`src/rtl/serial_adder_n.sv`:
```
// Digit-serial adder/subtractor: DIGIT_W bits per clock, LSB digit first, valid/ready on both sides.
// Define SERIAL_ADDER_OVF_EN to add the registered signed-overflow output ovf.
//   state | meaning
//   IDLE  | waiting for operands, in_ready high
//   CALC  | one digit per clock, partial result on s
//   DONE  | result held, out_valid high until out_ready
module serial_adder_n #(
    parameter int WIDTH   = 8,
    parameter int DIGIT_W = 2
) (
    input  logic             clk,
    input  logic             resetn,
    input  logic             in_valid,
    output logic             in_ready,
    input  logic [WIDTH-1:0] a,
    input  logic [WIDTH-1:0] b,
    input  logic             cin,
    input  logic             sub,
    output logic             out_valid,
    input  logic             out_ready,
    output logic [WIDTH:0]   s
`ifdef SERIAL_ADDER_OVF_EN
    ,
    output logic             ovf
`endif
);

    localparam int NDIG  = WIDTH / DIGIT_W;
    localparam int CNT_W = (NDIG > 1) ? $clog2(NDIG) : 1;
    localparam logic [CNT_W-1:0] LAST = CNT_W'(NDIG - 1);

    generate
        if ((DIGIT_W < 1) || (DIGIT_W > WIDTH) || ((WIDTH % DIGIT_W) != 0)) begin : g_bad_param
            $error("serial_adder_n: WIDTH must be a multiple of DIGIT_W and 1 <= DIGIT_W <= WIDTH");
        end
    endgenerate

    typedef enum logic [1:0] {
        IDLE = 2'd0,
        CALC = 2'd1,
        DONE = 2'd2
    } state_t;

    state_t             state_q, state_d;
    logic [CNT_W-1:0]   cnt_q, cnt_d;
    logic [WIDTH-1:0]   a_q, a_d;
    logic [WIDTH-1:0]   b_q, b_d;
    logic               carry_q, carry_d;
    logic [WIDTH:0]     s_q, s_d;
    logic [DIGIT_W:0]   sum;
`ifdef SERIAL_ADDER_OVF_EN
    logic               ovf_q, ovf_d;
`endif

    always_ff @(posedge clk or negedge resetn) begin
        if (!resetn) begin
            state_q <= IDLE;
            cnt_q   <= '0;
            a_q     <= '0;
            b_q     <= '0;
            carry_q <= 1'b0;
            s_q     <= '0;
`ifdef SERIAL_ADDER_OVF_EN
            ovf_q   <= 1'b0;
`endif
        end else begin
            state_q <= state_d;
            cnt_q   <= cnt_d;
            a_q     <= a_d;
            b_q     <= b_d;
            carry_q <= carry_d;
            s_q     <= s_d;
`ifdef SERIAL_ADDER_OVF_EN
            ovf_q   <= ovf_d;
`endif
        end
    end

    // Operands shift right one digit per CALC cycle, so the active digit is always at the bottom.
    assign sum = {1'b0, a_q[DIGIT_W-1:0]} + {1'b0, b_q[DIGIT_W-1:0]} + {{DIGIT_W{1'b0}}, carry_q};

    always_comb begin
        state_d = state_q;
        cnt_d   = cnt_q;
        a_d     = a_q;
        b_d     = b_q;
        carry_d = carry_q;
        s_d     = s_q;
`ifdef SERIAL_ADDER_OVF_EN
        ovf_d   = ovf_q;
`endif
        case (state_q)
            IDLE: begin
                if (in_valid) begin
                    a_d     = a;
                    b_d     = sub ? ~b : b;
                    carry_d = sub ^ cin;
                    cnt_d   = '0;
                    state_d = CALC;
                end
            end
            CALC: begin
                for (int k = 0; k < NDIG; k++) begin
                    if (cnt_q == CNT_W'(k)) begin
                        s_d[k*DIGIT_W +: DIGIT_W] = sum[DIGIT_W-1:0];
                    end
                end
                carry_d = sum[DIGIT_W];
                a_d     = a_q >> DIGIT_W;
                b_d     = b_q >> DIGIT_W;
                cnt_d   = cnt_q + CNT_W'(1);
                if (cnt_q == LAST) begin
                    s_d[WIDTH] = sum[DIGIT_W];
`ifdef SERIAL_ADDER_OVF_EN
                    // Carry into the MSB is recovered from the MSB sum bit and its operand bits.
                    ovf_d = a_q[DIGIT_W-1] ^ b_q[DIGIT_W-1] ^ sum[DIGIT_W-1] ^ sum[DIGIT_W];
`endif
                    state_d = DONE;
                end
            end
            DONE: begin
                if (out_ready) begin
                    state_d = IDLE;
                end
            end
            default: state_d = IDLE;
        endcase
    end

    assign in_ready  = (state_q == IDLE);
    assign out_valid = (state_q == DONE);
    assign s         = s_q;
`ifdef SERIAL_ADDER_OVF_EN
    assign ovf       = ovf_q;
`endif

endmodule

```
`config.mk`:
```
export PLATFORM = ihp-sg13g2
export DESIGN_NAME = serial_adder_n
export DESIGN_NICKNAME = d
export VERILOG_FILES = /design/src/rtl/serial_adder_n.sv
export SDC_FILE = /design/constraint.sdc
export NUM_CORES = 1
export LEC_CHECK = 0
export ABC_AREA = 1
export BUFFER_PORTS_ARGS = -buffer_cell sg13g2_buf_4
export CORE_MARGIN = 24
export CORE_UTILIZATION = 49
export DETAILED_ROUTE_END_ITERATION = 8
export GPL_ROUTABILITY_DRIVEN = 0
export PLACE_DENSITY = 0.77
export SLEW_MARGIN = 20
export SYNTH_ARGS = -nofsm -noshare
export SYNTH_HDL_FRONTEND = slang
export SYNTH_SLANG_ARGS = --single-unit
```
`constraint.sdc`:
```
create_clock -name clk -period 0.8 [get_ports clk]
set_input_delay 0.16 -clock clk [delete_from_list [all_inputs] [get_ports clk]]
set_output_delay 0.16 -clock clk [all_outputs]
set_load 0.005 [all_outputs]
```
After elaboration in Yosys (flattened, before gate mapping)

Index checks and enable logic that the tools add are counted.

Add/subtract/negate cells: 3
Equality and inequality tests: 8
Multiplexer cells: 13
Bitwise logic cells: 2
Reductions and logical operators: 9

Operators by type and width:

| cell                                                  | count |
|---|---|
| case mux 8 bit (2 select lines)                       | 2 |
| two-way mux 8 bit                                     | 3 |
| AND reduction 2 bit                                   | 5 |
| two-way mux 2 bit                                     | 4 |
| NOT 8 bit                                             | 1 |
| == test 2 bit, second input constant                  | 3 |
| case mux 2 bit (3 select lines)                       | 1 |
| == test 2 x 1 -> 1 bit, second input constant         | 2 |
| logical NOT 2 bit                                     | 2 |
| inequality test 2 bit, second input constant          | 2 |
| case mux 2 bit (2 select lines)                       | 1 |
| adder 2 x 2 -> 3 bit                                  | 1 |
| adder 3 x 1 -> 3 bit                                  | 1 |
| AND reduction 3 bit                                   | 1 |
| adder 2 x 1 -> 2 bit, second input constant           | 1 |
| inequality test 2 x 1 -> 1 bit, second input constant | 1 |
| case mux 1 bit (2 select lines)                       | 1 |
| nonzero test 2 bit                                    | 1 |
| two-way mux 1 bit                                     | 1 |
| XOR 1 bit                                             | 1 |

Bits in registers: 30
Input bits: 22
Output and inout bits: 11
Logic and storage cells: 44

Longest topological paths before layout

Depth after elaboration: 4
Depth in mapped cells: 7
Mapped depth without buffers: 7

Least setup slack after synthesis

No wires, ideal clock.

Kind: reg-to-reg
Start: register state_q[0]
End: register b_q[4]
Setup time: 0.127 ns
Arrival time: 0.623 ns
Required time: 0.673 ns
Slack: 0.050 ns
Stages on the path, launching flop included: 7
Path buffers: 2
Clock period less this slack: 0.750 ns
Cells stage by stage: dfrbpq_1 > nand2_2 > buf_4 > buf_8 > o21ai_1 > o21ai_1 > o21ai_1

Cells in the longest elaborated chain, start to end: 3
Elaborated cells between the ends (all ways): 6
Those cells by class: eq/ne (2); mux (1); reduce/logical (3)

RTL lines:

| what                                                                         | RTL line | text |
|---|---|---|
| start: declaration                                                           | 44       | `state_t state_q, state_d;` |
| start signal: assignment                                                     | 67       | `state_q <= state_d;` |
| == test 2 x 1 -> 1 bit or logical NOT 2 bit (tied branches)                  | 92       | `case (state_q)` |
| nonzero test 2 bit (no source line) or inequality test 2 bit (tied branches) | n/a      |  |
| AND reduction 2 bit (no source line)                                         | n/a      |  |
| end signal: assignment                                                       | 60       | `b_q <= '0;` |
| end signal: assignment                                                       | 70       | `b_q <= b_d;` |
| end: declaration                                                             | 47       | `logic [WIDTH-1:0] b_q, b_d;` |

Several ways; a longest one is shown, not always the timed one.
A chain may end at the register's enable or synchronous reset.

Worst setup path in the final report

Start: register state_q[0]
End: register b_q[5]

Same word-level chain as after synthesis.

==> impl_metrics.tcl <==
set metrics [dict create \
    start_kind "register" \
    synthesis.area_sq_um 2682 \
    first_pass_iters 4 \
    yosysMostFrequentCell "dfrbpq_1" \
    die_y_um 122.0 \
    synthFlopType "dfrbpq_1" \
    worst_slew_pin_slew_ns 0.2232 \
    routed_wl_um 6040 \
    drive_above_1_share_pct 42.45 \
    max_slew_margin_pct 91.10 \
    ys_ff_latch 30 \
    violations "negative setup slack" \
    fp.dieW_um 122.0 \
    grt_usage_pct 5.496 \
    max_freq_ghz 1.114 \
    drv_slew 0 \
    place_area_sq_um 3328 \
    yosys.area.top_type "dfrbpq_1" \
    post-route-min-period_ns 0.8974 \
    clk_pin_slew_ns 0.04 \
    vdd_ir_drop_max_v 0.01508 \
    cts_made_buffers 9 \
    vias_per_cell 5.829 \
    fanout_violations 0 \
    critPathLaunch "state_q[0]" \
    synth.area.top_cells "dfrbpq_1 55%, o21ai_1 8.8%, a21oi_1 7.1%, nor2_1 5.7%, xor2_1 5.4%" \
    synth_nets 184 \
    power.density_nw_per_um2 1954 \
    cts_hold_buf 0 \
    final_core_util_pct 77.42 \
    grt_max_degree 9 \
    period_share_pct 112.2 \
    cts_buffer_depth 2 \
    cp.required_ns 0.88 \
    netlist.area_leader.share_pct 54.80 \
    place_worst_setup_slack_ns -0.1006 \
    rsz0062_at_grt "true" \
    hold_violations 0 \
    critPathMaxFanout 5 \
    drc 0 \
    diodes 0 \
    overflow 0 \
    grt_pass1_vias 1372 \
    crit_path_end_kind "register" \
    fin_skew_ns 0.003876 \
    fin_area_sq_um 3894 \
    clock-root-buffer "buf_4" \
    maxCapViolations 0 \
    htreeDepth 3 \
    worstHoldPathType "in2reg" \
    core_sq_um 5030 \
    yosysSeqAreaShare_pct 54.80 \
    setup_ws_ns -0.09735 \
    syn_to_final_growth_pct 45.20 \
    antenna_found_initial 0 \
    whs_path_depth 3 \
    syn_inst 162 \
    core.rowCount 18 \
    synth_commonest_cells "30 x dfrbpq_1, 26 x o21ai_1, 21 x a21oi_1, 21 x nor2_1, 17 x inv_1" \
    tritoncts "done" \
    synth.distinct_cells 21 \
    ant_nets 0 \
    synth.avg_cell_area_sq_um 16.55 \
    wire_per_inst_um 24.65 \
    n_tap_cell 0 \
    worstSetupPathType "reg2reg" \
    initial_utilization_pct 53.32 \
    insertion_delay_ns 0.21 \
    dr_total_vias 1428 \
    yosys_warnings 1 \
    drt_iter0_drc 121 \
    port_buffers 32 \
    hp-start "a[7]" \
    setup_viol 31 \
    crit_arrival_ns 0.98 \
    dieArea_sq_um 14880 \
    outcome "finished, violations left" \
    r2r_cells 6 \
    p_leak_nw 108.2 \
    io_pins 33 \
    fin_nets 267 \
    clkSinkCount 30 \
    grt_pass1_wl_um 8654 \
    r2r-start "state_q[0]" \
    post-dp-hpwl_um 4048 \
]
[kinds of logic (layout without fill, tap and decap cells)]
family / count (synthesis) / in the layout / synth area share (%)
compound gates: 48 / 48 / 16.37
flops: 30 / 30 / 54.80
buf+inv: 25 / 108 / 7.104
mux: 1 / 1 / 0.6766
xor+xnor: 12 / 12 / 6.495
simple gates: 46 / 46 / 14.55
[through the flow]
stage	cells	TNS, ns	hold WS, ns	power, mW
final	245	-1.747	0.1163	7.607
after global routing	245	-3.460	0.1073	8.035
after CTS	241	-0.6900	0.1147	6.891
after detailed placement	217	-0.8156	0.2856	5.718
after global placement	217	-0.09467	0.2802	5.622
after floorplan	162	0	0.2570	4.719
[worst max-delay path, stage by stage (launching register included)]
cell,delay [ns]
dfrbpq_2,0.21
nand2_2,0.13
buf_8,0.12
buf_4,0.08
o21ai_1,0.09
o21ai_1,0.08
o21ai_1,0.05
[what timing repair did]
action	4_1_cts	5_1_grt
setup buffers	14	6
gates resized for setup	19	34
endpoints found under the setup margin	20	32
gates cloned	0	0
pin swaps	8	8
[layout make-up]
| cell class | instances | area, sq um |
|---|---|---|
| inverter | 19 | 116.1 |
| clock inverter | 2 | 10.89 |
| fill | 199 | 1136 |
| multi-input combinational | 107 | 1123 |
| timing repair buffer | 78 | 1036 |
| clock buffer | 9 | 130.6 |
| sequential | 30 | 1477 |
[sequential cells by signal (all words and copies together) (netlist names)]
register,flops
s,9
b_q,8
state_q,2
a_q,8
cnt_q,2
carry_q,1
[per-layer routing]
metal / wire, um / up-vias / part of all wire, % / global-route usage, %
Metal2: 3361 / 667 / 56 / 15.13
Metal3: 2508 / 41 / 42 / 7.759
Metal5: 0 / - / 0 / 0
Metal1: - / 720 / - / -
Metal4: 170 / 0 / 2.8 / 0
[final timing paths]
kind,slack (ns),to
worst min-delay path,0.12,a_q[7]
max in group asynchronous,0.45,state_q[1]
min in group asynchronous,0.15,b_q[7]
worst min register to register,0.30,a_q[7]
worst max-delay path,-0.1,b_q[5]
worst max register to register,-0.1,b_q[5]
[power by group]
| group | internal, mW | switching, mW | total, mW |
|---|---|---|---|
| sequential | 3.06 | 0.240 | 3.30 |
| combinational | 1.80 | 1.73 | 3.53 |
| clock | 0.418 | 0.360 | 0.778 |
| total | 5.28 | 2.33 | 7.61 |
[cells in the final DEF (no fill, tap or decap), types with 2 or more instances in the layout]
cell      count
nand2b_1      6
dfrbpq_1     26
nor3_2        3
nand2_2       3
buf_8        12
buf_2        11
buf_4        44
xor2_1       10
o21ai_1      26
nand2_1       7
inv_1        18
nand3_1       3
a21oi_1      13
xnor2_1       2
inv_4         2
a21oi_2       8
buf_1        20
nor2_2       16
nor2_1        7
dfrbpq_2      4
(Power assumes the default switching activity.)
